File: src/rtl/multiplier_appr_half_if.sv
// Operand/result bundle for the approximate half-exact 16x16 signed multiplier.
// The master drives the operands and sees the registered product.
interface multiplier_appr_half_if;
   logic [15:0] A;
   logic [15:0] B;
   logic [31:0] out;

   modport master (output A, output B, input out);
   modport slave  (input A, input B, output out);
endinterface

File: src/rtl/multiplier_appr_half.sv
// Approximate 16x16 signed multiplier, radix-4 Booth recoded.
// Upper product half is exact (carries from the low columns included);
// the lower half is the bitwise OR of the partial products, with no carries.
// One-cycle latency, new operands every cycle.
module multiplier_appr_half (
   input  logic                 clk,
   input  logic                 rst_n,
   multiplier_appr_half_if.slave bus
);

   logic [31:0] a_ext;
   logic [16:0] b_pad;
   logic [31:0] pp [8];
   logic [31:0] sum_l1 [4];
   logic [31:0] sum_l2 [2];
   logic [31:0] sum_exact;
   logic [15:0] low_or;
   logic [31:0] out_reg;

   assign a_ext = {{16{bus.A[15]}}, bus.A};
   // B[-1] = 0 sits at index 0, so digit gi reads b_pad[2gi+2:2gi].
   assign b_pad = {bus.B, 1'b0};

   // One Booth digit and its partial product per generate slice.
   generate
      for (genvar gi = 0; gi < 8; gi++) begin : g_booth
         localparam int SH = 2 * gi;
         logic [2:0]  bits;
         logic        zero;
         logic        neg;
         logic        dbl;
         logic [31:0] mag;
         logic [31:0] sgn_mag;

         assign bits    = b_pad[SH+2:SH];
         assign zero    = (bits == 3'b000) || (bits == 3'b111);
         assign dbl     = (bits == 3'b011) || (bits == 3'b100);
         assign neg     = bits[2];
         assign mag     = dbl ? (a_ext << 1) : a_ext;
         assign sgn_mag = neg ? (~mag + 32'd1) : mag;
         assign pp[gi]  = zero ? 32'd0 : (sgn_mag << SH);
      end

      // First level of the exact adder tree: pairs of partial products.
      for (genvar gi = 0; gi < 4; gi++) begin : g_l1
         assign sum_l1[gi] = pp[2*gi] + pp[2*gi+1];
      end

      for (genvar gi = 0; gi < 2; gi++) begin : g_l2
         assign sum_l2[gi] = sum_l1[2*gi] + sum_l1[2*gi+1];
      end
   endgenerate

   // The full exact sum is kept so every low-column carry reaches bit 16.
   assign sum_exact = sum_l2[0] + sum_l2[1];

   // Carry-free lower half: OR the low 16 bits of all partial products.
   always_comb begin
      low_or = 16'd0;
      for (int i = 0; i < 8; i++) begin
         low_or = low_or | pp[i][15:0];
      end
   end

   // Output register; reset clears it immediately and drops any pending result.
   always_ff @(posedge clk or negedge rst_n) begin
      if (!rst_n) begin
         out_reg <= 32'h0000_0000;
      end else begin
         out_reg <= {sum_exact[31:16], low_or};
      end
   end

   assign bus.out = out_reg;

endmodule

File: src/flat_wrapper.sv
// flat-port wrapper written by rule: the top's interface ports become plain ports
module multiplier_appr_half_flat 
  (clk, rst_n, bus_A, bus_B, bus_out);
  multiplier_appr_half_if bus_i ();
  input  logic clk;
  input  logic rst_n;
  input wire logic [$bits(bus_i.A)-1:0] bus_A;
  input wire logic [$bits(bus_i.B)-1:0] bus_B;
  output wire logic [$bits(bus_i.out)-1:0] bus_out;
  assign bus_i.A = bus_A;
  assign bus_i.B = bus_B;
  assign bus_out = bus_i.out;
  multiplier_appr_half u_core (.clk(clk), .rst_n(rst_n), .bus(bus_i));
endmodule
File: config.mk
export PLATFORM = asap7
export DESIGN_NAME = multiplier_appr_half_flat
export DESIGN_NICKNAME = d
export VERILOG_FILES = /design/src/rtl/multiplier_appr_half_if.sv /design/src/rtl/multiplier_appr_half.sv /design/src/flat_wrapper.sv
export SDC_FILE = /design/constraint.sdc
export NUM_CORES = 1
export LEC_CHECK = 0
export BUFFER_PORTS_ARGS = -buffer_cell BUFx2_ASAP7_75t_R
export CAP_MARGIN = 15
export CORE_ASPECT_RATIO = 0.9
export CORE_MARGIN = 1
export CORE_UTILIZATION = 55
export CORNER = BC
export CTS_CLUSTER_SIZE = 28
export DETAILED_ROUTE_END_ITERATION = 7
export PLACE_DENSITY = 0.72
export SLEW_MARGIN = 20
export SYNTH_ARGS = -nofsm -noshare
export SYNTH_HDL_FRONTEND = slang
export SYNTH_SLANG_ARGS = --single-unit
File: constraint.sdc
# times in ps, capacitances in fF
create_clock -name clk -period 878 [get_ports clk]
set_input_delay 87.8 -clock clk [delete_from_list [all_inputs] [get_ports clk]]
set_output_delay 87.8 -clock clk [all_outputs]
set_load 2 [all_outputs]
==> impl_metrics.json, run 1 <==
{
  "slew_viol_final": 0,
  "cts_htree_levels": 2,
  "synthFlopType": "DFFASRHQNx1",
  "drt-initial-drc-count": 365,
  "yosys.cell_types.count": 40,
  "hold_viol_final": 0,
  "grt_first_pass_wirelength_microns": 5940,
  "cp-start-kind": "primary input",
  "grt_pass1_vias": 11300,
  "fillers": 1703,
  "antenna_left": 0,
  "ys_async_sr_fraction_pct": 100,
  "rsz0062_at_grt": "false",
  "route.vias.total": 12700,
  "clock_sinks": 32,
  "hold_buffers": 0,
  "clockRootBuffer": "BUFx4",
  "clk_path_buf_depth": 2,
  "synth.avg_cell_area_sq_um": 0.108,
  "clkPwrFrac_pct": 1.8,
  "boundaryPins": 66,
  "netlist_top_cells_area": "FAx1, AND2x2, AO21x1, XNOR2x2, DFFASRHQNx1",
  "drive_gt1_share_pct": 38.5,
  "slew_headroom_pct": 54.6,
  "initial_core_util_pct": 56.2,
  "p_switching_mw": 1.18,
  "ys_warn_count": 1,
  "core_area_sq_um": 296,
  "dp.cells": 1666,
  "gp_congestion": 0.620,
  "wire_per_inst_microns": 2.26,
  "syn_inst": 1539,
  "drv_cap": 0,
  "cts_tree": "built",
  "top_layer": "M5",
  "finalCritPeriodShare_pct": 91.6,
  "die_area_sq_um": 376,
  "worstSetupEndpointType": "flop",
  "required_ps": 909,
  "total_power_mw": 2.60,
  "tightest_slew_ps": 145,
  "status": "completed",
  "postCtsSetupRepairBufs": 0,
  "std_cell_rows": 60,
  "grt_use_total_pct": 12.3,
  "port_buffers": 65,
  "crit_type": "in -> reg",
  "comb_power_share_pct": 93.4,
  "ys_seq_elements": 32,
  "drc_errors": 0,
  "setup_violations": 0,
  "wl_m4_microns": 564,
  "arrival_ps": 835,
  "p_sw_share_pct": 45.5,
  "power.internal_mw": 1.42,
  "grt_max_degree": 36,
  "synth_top_area_cell": "FAx1",
  "die_w_microns": 20.3,
  "leakage_nw": 121,
  "power_frac_seq_pct": 4.8,
  "final_cell_count_no_fill": 1674,
  "vdd_drop_max_mv": 12.1,
  "drt-total-wl_microns": 3790,
  "setup-tns-final_ps": 0,
  "cts-buffers-inserted": 5,
  "hpwl_microns": 3070,
  "synth_top_area_share_pct": 15.0,
  "p_per_area_mw_per_mm2": 15300,
  "max_freq_mhz": 1240,
  "first_pass_iters": 4,
  "ys_seq_area_share_pct": 7.30,
  "hold_class": "in -> async",
  "diodes": 0,
  "die_h_microns": 18.5,
  "fin_crit_ps": 804,
  "m2Wirelength_microns": 1400,
  "cp_max_fo": 21,
  "viasPerCell": 7.59,
  "ctsResizeCount": 0,
  "largest_reg_flops": 32,
  "netlist_area_sq_um": 166,
  "syn_to_final_growth_pct": 2.38,
  "clk_pin_slew_ps": 20,
  "gr-total-overflow": 0,
  "nNetsFinal": 1709,
  "wl_m3_microns": 1780
}
-- power groups by stage --
stage | logic [mW] | clock network, mW | registers [mW]
floorplan | 2.25 | 0 | 0.125
global placement | 2.41 | 0 | 0.126
detailed placement | 2.43 | 0 | 0.126
CTS | 2.44 | 0.0467 | 0.124
global route | 2.54 | 0.0487 | 0.125
finish | 2.43 | 0.0461 | 0.124
-- layout by cell type (no fill, tap or decap), types with 23 or more instances in the layout --
cell type / instances
OR3x1: 52
TIEHIx1: 32
XNOR2x2: 83
OAI21x1: 28
FAx1: 122
AO21x1: 180
AND3x1: 49
MAJx2: 26
NAND2x1: 88
OR2x2: 49
DFFASRHQNx1: 32
BUFx2: 66
XOR2x2: 69
AND2x2: 196
INVx1: 238
OA21x2: 58
NOR2x1: 25
OA211x2: 23
-- cell type report --
class	count	area [sq um]	area share, %
flip-flops and latches	32	12.1	7.13
repair buffers	77	5.79	3.40
clock buffers	7	0.816	0.480
inverters	238	10.4	6.12
well taps	120	3.50	2.06
clock inverters	1	0.0729	0.0428
multi-input cells	1167	136	80.0
tie cells	32	1.40	0.822
-- cells in the mapped netlist (16+ instances only) --
library cell and number:
NOR2x1 25, XNOR2x2 83, OA211x2 23, BUFx2 98
DFFASRHQNx1 32, OA21x2 58, OR3x1 52, MAJx2 26
INVx1 238, AOI21x1 18, AND2x2 196, NAND3x1 16
XOR2x2 69, OR2x2 49, FAx1 122, NAND2x1 88
AND3x1 49, AO21x1 180, OAI21x1 28, OR4x1 18
-- final timing paths --
check	cells after the start	start	slack [ps]	endpoint
max	22	bus_A[3]	74	u_core.bus.out[31]
min	1	rst_n	51	u_core.bus.out[0]
max in group asynchronous	1	rst_n	785	u_core.bus.out[27]
min in group clk	4	bus_B[2]	86	u_core.bus.out[2]
-- routing by layer --
metal / GRT usage [%] / vias up
M3: 23.6 / 913
M7: 0 / -
M2: 30.8 / 7064
M6: 0 / 0
M4: 4.25 / 37
M5: 1.40 / 0
M1: - / 4691
-- cell families after synthesis --
group | synth area share (%)
AOI/OAI and AO/OA | 22.3
xor gates and xnor gates | 14.8
adders and majority gates | 17.0
buffers and inverters | 10.8
DFF | 7.30
other | 0.0263
and+or+nand+nor | 27.8
-- through the flow --
step	setup WS, ps	area (sq um)	hold WS (ps)	util, %
after floorplan	110	168	70.9	-
after global placement	42.4	169	105	57.3
after detailed placement	30.1	169	105	57.3
after CTS	76.1	170	54.4	57.6
after global routing	50.3	170	51.1	57.6
final	73.7	170	50.7	57.6
-- critical path, cell delays in order --
cell and delay (ps):
BUFx2 28, OR4x2 50, OR3x1 44, OR4x1 44, OR3x2 36, OR3x2 35
OR3x1 30, OA21x2 21, AO21x1 14, AND2x2 34, FAx1 78, INVx1 49
FAx1 42, INVx1 15, FAx1 60, XOR2x2 40, NAND2x1 11, OR3x1 22
OA21x2 13, OA211x2 31, AO21x1 20, XNOR2x2 21
(Power assumes the default switching activity.)
==> run 2: changes to the inputs <==
--- a/config.mk
+++ b/config.mk
@@ -5,6 +5,7 @@
 export SDC_FILE = /design/constraint.sdc
 export NUM_CORES = 1
 export LEC_CHECK = 0
+export ABC_AREA = 1
 export BUFFER_PORTS_ARGS = -buffer_cell BUFx2_ASAP7_75t_R
 export CAP_MARGIN = 15
 export CORE_ASPECT_RATIO = 0.9
==> run 2 against run 1 <==
Compared with the run above:
- cell count increased by 6.5%
- die area decreased by 0.69%
- synthesized cell count is 5.2% higher
- critical path type unchanged
- critical endpoint is now u_core.bus.out[26]
- largest cell class unchanged
==> impl_metrics.json, run 2 <==
{
  "hpwl_microns": 3140,
  "regArea_sq_um": 12.1,
  "cp-start-kind": "primary input",
  "wl_m4_microns": 542,
  "leakage_nw": 106,
  "port_buffers": 65,
  "first_pass_iters": 5,
  "std_cell_rows": 60,
  "grt_first_pass_wirelength_microns": 5800,
  "drt-total-wl_microns": 3630,
  "ys_seq_elements": 32,
  "gr-total-overflow": 0,
  "worstSetupEndpointType": "flop",
  "synthFlopType": "DFFASRHQNx1",
  "cts-buffers-inserted": 5,
  "drt-initial-drc-count": 338,
  "cts_htree_levels": 2,
  "boundaryPins": 66,
  "synthTopCellsByCount": "INVx1, NOR2x1, AO21x1",
  "setup-tns-final_ps": 0,
  "grt_pass1_vias": 11300,
  "syn_inst": 1619,
  "gp_congestion": 0.643,
  "clock_sinks": 32,
  "ys_seq_area_share_pct": 7.35,
  "wire_per_inst_microns": 2.04,
  "cp_common_cell": "AO21x1",
  "netlist_area_sq_um": 165,
  "diodes": 0,
  "clk_pin_slew_ps": 17,
  "cts_tree": "built",
  "synth_top_area_cell": "FAx1",
  "slew_headroom_pct": 62.8,
  "fin_ws_ps": 109,
  "core_area_sq_um": 295,
  "setup_violations": 0,
  "grt_use_total_pct": 12.1,
  "grt_max_degree": 33,
  "hold_class": "in -> async",
  "die_w_microns": 20.3,
  "vdd_drop_max_mv": 7.87,
  "die_area_sq_um": 373,
  "tightest_slew_ps": 119,
  "synth.most_common_cell": "INVx1",
  "required_ps": 907,
  "die_h_microns": 18.4,
  "drc_errors": 0,
  "ys_warn_count": 1,
  "synth_top_area_share_pct": 15.1,
  "arrival_ps": 798,
  "finalCritPeriodShare_pct": 87.5,
  "crit_type": "in -> reg",
  "antenna_left": 0,
  "yosys.cell_types.count": 42,
  "slowest_delay_ps": 50,
  "initial_core_util_pct": 56.0,
  "slew_viol_final": 0,
  "final_cell_mix": "INVx1, NOR2x1, AO21x1, FAx1, NAND2x1",
  "wl_m3_microns": 1680,
  "nNetsFinal": 1817,
  "hold_buffers": 0,
  "critPathSlowestCell": "FAx1",
  "drive_gt1_share_pct": 21.1,
  "p_per_area_mw_per_mm2": 13100,
  "clk_path_buf_depth": 2,
  "ys_async_sr_fraction_pct": 100,
  "viasPerCell": 7.16,
  "cp_max_fo": 17,
  "postCtsSetupRepairBufs": 0,
  "fillers": 1747,
  "rsz0062_at_grt": "false",
  "route.vias.total": 12800,
  "status": "completed",
  "m2Wirelength_microns": 1370,
  "startpoint": "bus_B[3]",
  "hold_viol_final": 0,
  "syn_to_final_growth_pct": 3.53,
  "final_common_cell": "INVx1",
  "fin_crit_ps": 769,
  "pre_cts_slack_ps": 69.1,
  "multi_input_area_sq_um": 131,
  "synth.avg_cell_area_sq_um": 0.102,
  "largest_reg_flops": 32,
  "clockRootBuffer": "BUFx4",
  "drv_cap": 0,
  "netlist_top_cells_area": "FAx1, NOR2x1, AO21x1, INVx1, DFFASRHQNx1",
  "ctsResizeCount": 0,
  "max_freq_mhz": 1300
}
==> run 2: cell type report <==
class                           count  share of cell area [%]
Multi-Input combinational cell   1161                    76.8
Inverter                          349                    9.02
Sequential cell                    32                    7.10
Clock buffer                        8                   0.674
Tap cell                          120                    2.05
Tie cell                           32                   0.820
Timing Repair Buffer               80                    3.54
==> run 2: critical path, delay by kind of cell <==
kind | cells | cell delay (ps)
compound gates | 12 | 252
xor+xnor | 2 | 53
fa+ha+maj | 4 | 149
buf+inv | 7 | 146
simple gates | 6 | 99
==> run 2: routing by layer <==
layer	share of wire (%)	vias to the layer above	GRT usage, %
M7	0	-	0
M4	15	53	4.13
M2	38	6900	30.6
M6	0	0	0
M5	1.2	0	1.31
M1	-	4841	-
M3	46	959	22.9
==> run 2: kinds of logic (layout without fill, tap and decap cells) <==
logic type	after synthesis	count (layout)	share of synthesized area [%]
other	1	32	0.0265
and+or+nand+nor	538	538	30.7
buffers and inverters	425	437	13.1
AOI/OAI and AO/OA	422	422	26.0
adders and majority gates	122	122	15.1
DFF	32	32	7.35
xor gates and xnor gates	79	79	7.71
==> run 2: stage by stage <==
step	hold WS [ps]	total power, mW	util, %	std cells	instance area (sq um)
4_1_cts	55.2	2.24	57.9	1782	171
2_1_floorplan	70.9	2.03	-	1650	166
6_report	54.1	2.24	57.9	1782	171
3_3_place_gp	104	2.17	57.5	1774	170
3_5_place_dp	104	2.19	57.5	1774	170
5_1_grt	54.9	2.34	57.9	1782	171
==> run 2: worst max-delay path by stage <==
stage                          to  slack [ps]
2_1_floorplan  u_core.bus.out[30]         126
3_3_place_gp   u_core.bus.out[30]          76
6_report       u_core.bus.out[26]         109
5_1_grt        u_core.bus.out[30]          83
4_1_cts        u_core.bus.out[26]         115
3_5_place_dp   u_core.bus.out[30]          69
==> run 2: power breakdown <==
group          switching [mW]  leakage, nW  internal [mW]  total (mW)
Sequential            0.00461         3.91          0.114       0.119
Combinational            1.03          101           1.03        2.06
Clock                  0.0208        0.989         0.0340      0.0548
==> run 3: changes to the inputs <==
--- a/config.mk
+++ b/config.mk
@@ -14,7 +14,7 @@
 export CORNER = BC
 export CTS_CLUSTER_SIZE = 28
 export DETAILED_ROUTE_END_ITERATION = 7
-export PLACE_DENSITY = 0.72
+export PLACE_DENSITY = 0.81
 export SLEW_MARGIN = 20
 export SYNTH_ARGS = -nofsm -noshare
 export SYNTH_HDL_FRONTEND = slang
==> run 3 against run 2 <==
Compared with the run above:
- flip-flop and latch count did not move
- non-clock buffer count down 4
- wire length down 0.99%
- worst hold slack improved by 1.7 ps
- cell area decreased by 0.33%
- largest power group unchanged
==> impl_metrics.json, run 3 (synthesis results as in run 2) <==
{
  "required_ps": 909,
  "drv_cap": 0,
  "final_cell_mix": "INVx1, NOR2x1, AO21x1, FAx1, NAND2x1",
  "status": "completed",
  "slew_headroom_pct": 63.4,
  "nNetsFinal": 1813,
  "p_switching_mw": 1.05,
  "route.vias.total": 12800,
  "vdd_drop_max_mv": 8.50,
  "use_m2_pct": 29.1,
  "comb_power_share_pct": 92.6,
  "place_area_sq_um": 169,
  "hold_buffers": 0,
  "cts_htree_levels": 2,
  "grt_first_pass_wirelength_microns": 5690,
  "cts_tree": "built",
  "clockRootBuffer": "BUFx4",
  "multi_input_area_sq_um": 131,
  "fin_crit_ps": 795,
  "grt_util_m3_pct": 22.7,
  "drc_errors": 0,
  "p_per_area_mw_per_mm2": 13100,
  "cp-start-kind": "primary input",
  "tightest_slew_ps": 117,
  "drt-total-wl_microns": 3590,
  "hpwl_microns": 3060,
  "largest_reg_flops": 32,
  "busiest_layer": "M2",
  "p_sw_share_pct": 47.2,
  "grtUsagem4_pct": 4.07,
  "m2Wirelength_microns": 1260,
  "power_frac_seq_pct": 5.4,
  "syn_to_final_growth_pct": 3.18,
  "hold_viol_final": 0,
  "wl_m3_microns": 1680,
  "drive_gt1_share_pct": 20.9,
  "diodes": 0,
  "finalCritPeriodShare_pct": 90.5,
  "gp_congestion": 0.617,
  "grt_use_total_pct": 11.7,
  "clk_path_buf_depth": 2,
  "cts-buffers-inserted": 5,
  "wl_m4_microns": 600,
  "max_freq_mhz": 1260,
  "core_area_sq_um": 295,
  "arrival_ps": 826,
  "slew_viol_final": 0,
  "postCtsSetupRepairBufs": 0,
  "setup-tns-final_ps": 0,
  "dp.cells": 1770,
  "die_h_microns": 18.4,
  "grt_pass1_vias": 11300,
  "worstSetupEndpointType": "flop",
  "crit_type": "in -> reg",
  "gr-total-overflow": 0,
  "clock_sinks": 32,
  "final_cell_area_sq_um": 170,
  "power.internal_mw": 1.17,
  "port_buffers": 65,
  "cp_max_fo": 21,
  "antenna_left": 0,
  "final_common_cell": "INVx1",
  "initial_core_util_pct": 56.0,
  "first_pass_iters": 4,
  "viasPerCell": 7.19,
  "grt_max_degree": 33,
  "rsz0062_at_grt": "false",
  "drt-initial-drc-count": 303,
  "hold_class": "in -> async",
  "boundaryPins": 66,
  "clk_pin_slew_ps": 19,
  "ctsResizeCount": 0,
  "die_w_microns": 20.3,
  "fillers": 1661,
  "regArea_sq_um": 12.1,
  "clkPwrFrac_pct": 2.0,
  "wire_per_inst_microns": 2.02,
  "setup_violations": 0,
  "final_cell_count_no_fill": 1778,
  "leakage_nw": 105,
  "die_area_sq_um": 373,
  "std_cell_rows": 60
}
[run 3: changes by cell type in the layout (fill, tap and decap cells not counted)]
cell | before | now
BUFx8 | 1 | 2
BUFx12 | 2 | 0
INVx3 | 1 | 2
BUFx3 | 15 | 11
[run 3: final cells by class]
class                      instances  share of cell area [%]
multi-input combinational       1161                    77.0
inverter                         349                    9.05
sequential                        32                    7.13
timing repair buffer              76                    3.35
tap                              120                    2.06
tie                               32                   0.822
clock buffer                       7                   0.505
clock inverter                     1                  0.0428
[run 3: critical path, cell delays in order]
cell and delay [ps]:
BUFx2 32, INVx2 34, NAND2x2 24, NAND2x2 31, INVx3 26, AOI21x1 16
NAND3x1 26, NOR2x2 21, NAND3x2 19, OAI21x1 27, OR2x2 31, OA21x2 14
NOR2x1 31, FAx1 20, INVx1 14, FAx1 65, INVx1 47, FAx1 39
INVx1 16, FAx1 61, XOR2x2 41, AND2x2 17, AND2x2 15, AND3x1 17
AO21x1 15, XNOR2x2 20
[run 3: layer usage]
layer | vias to the layer above | part of all wire (%)
M6 | 0 | 0
M5 | 0 | 1.4
M7 | - | 0
M3 | 1049 | 47
M2 | 6851 | 35
M4 | 48 | 17
M1 | 4834 | -
[run 3: stage by stage]
stage	hold WS, ps	setup WS (ps)	total power, mW	util (%)
floorplan	70.9	126	2.03	-
global placement	107	60.2	2.16	57.4
detailed placement	107	47.8	2.19	57.4
CTS	58.0	94.4	2.23	57.7
global route	58.5	57.1	2.32	57.7
finish	55.9	83.5	2.22	57.7
[run 3: path summary, 6_finish.rpt]
| kind | start | slack (ps) | depth (start not counted) | to |
|---|---|---|---|---|
| setup / recovery | bus_B[7] | 83 | 26 | u_core.bus.out[30] |
| hold / removal | rst_n | 56 | 1 | u_core.bus.out[31] |
| max in group asynchronous | rst_n | 792 | 1 | u_core.bus.out[4] |
| min in group clk | bus_B[0] | 69 | 2 | u_core.bus.out[0] |
[run 3: power groups by stage]
stage / clock network (mW) / registers [mW] / logic, mW
floorplan: 0 / 0.120 / 1.91
global placement: 0 / 0.121 / 2.04
detailed placement: 0 / 0.121 / 2.06
CTS: 0.0461 / 0.119 / 2.07
global route: 0.0480 / 0.120 / 2.15
finish: 0.0452 / 0.119 / 2.06
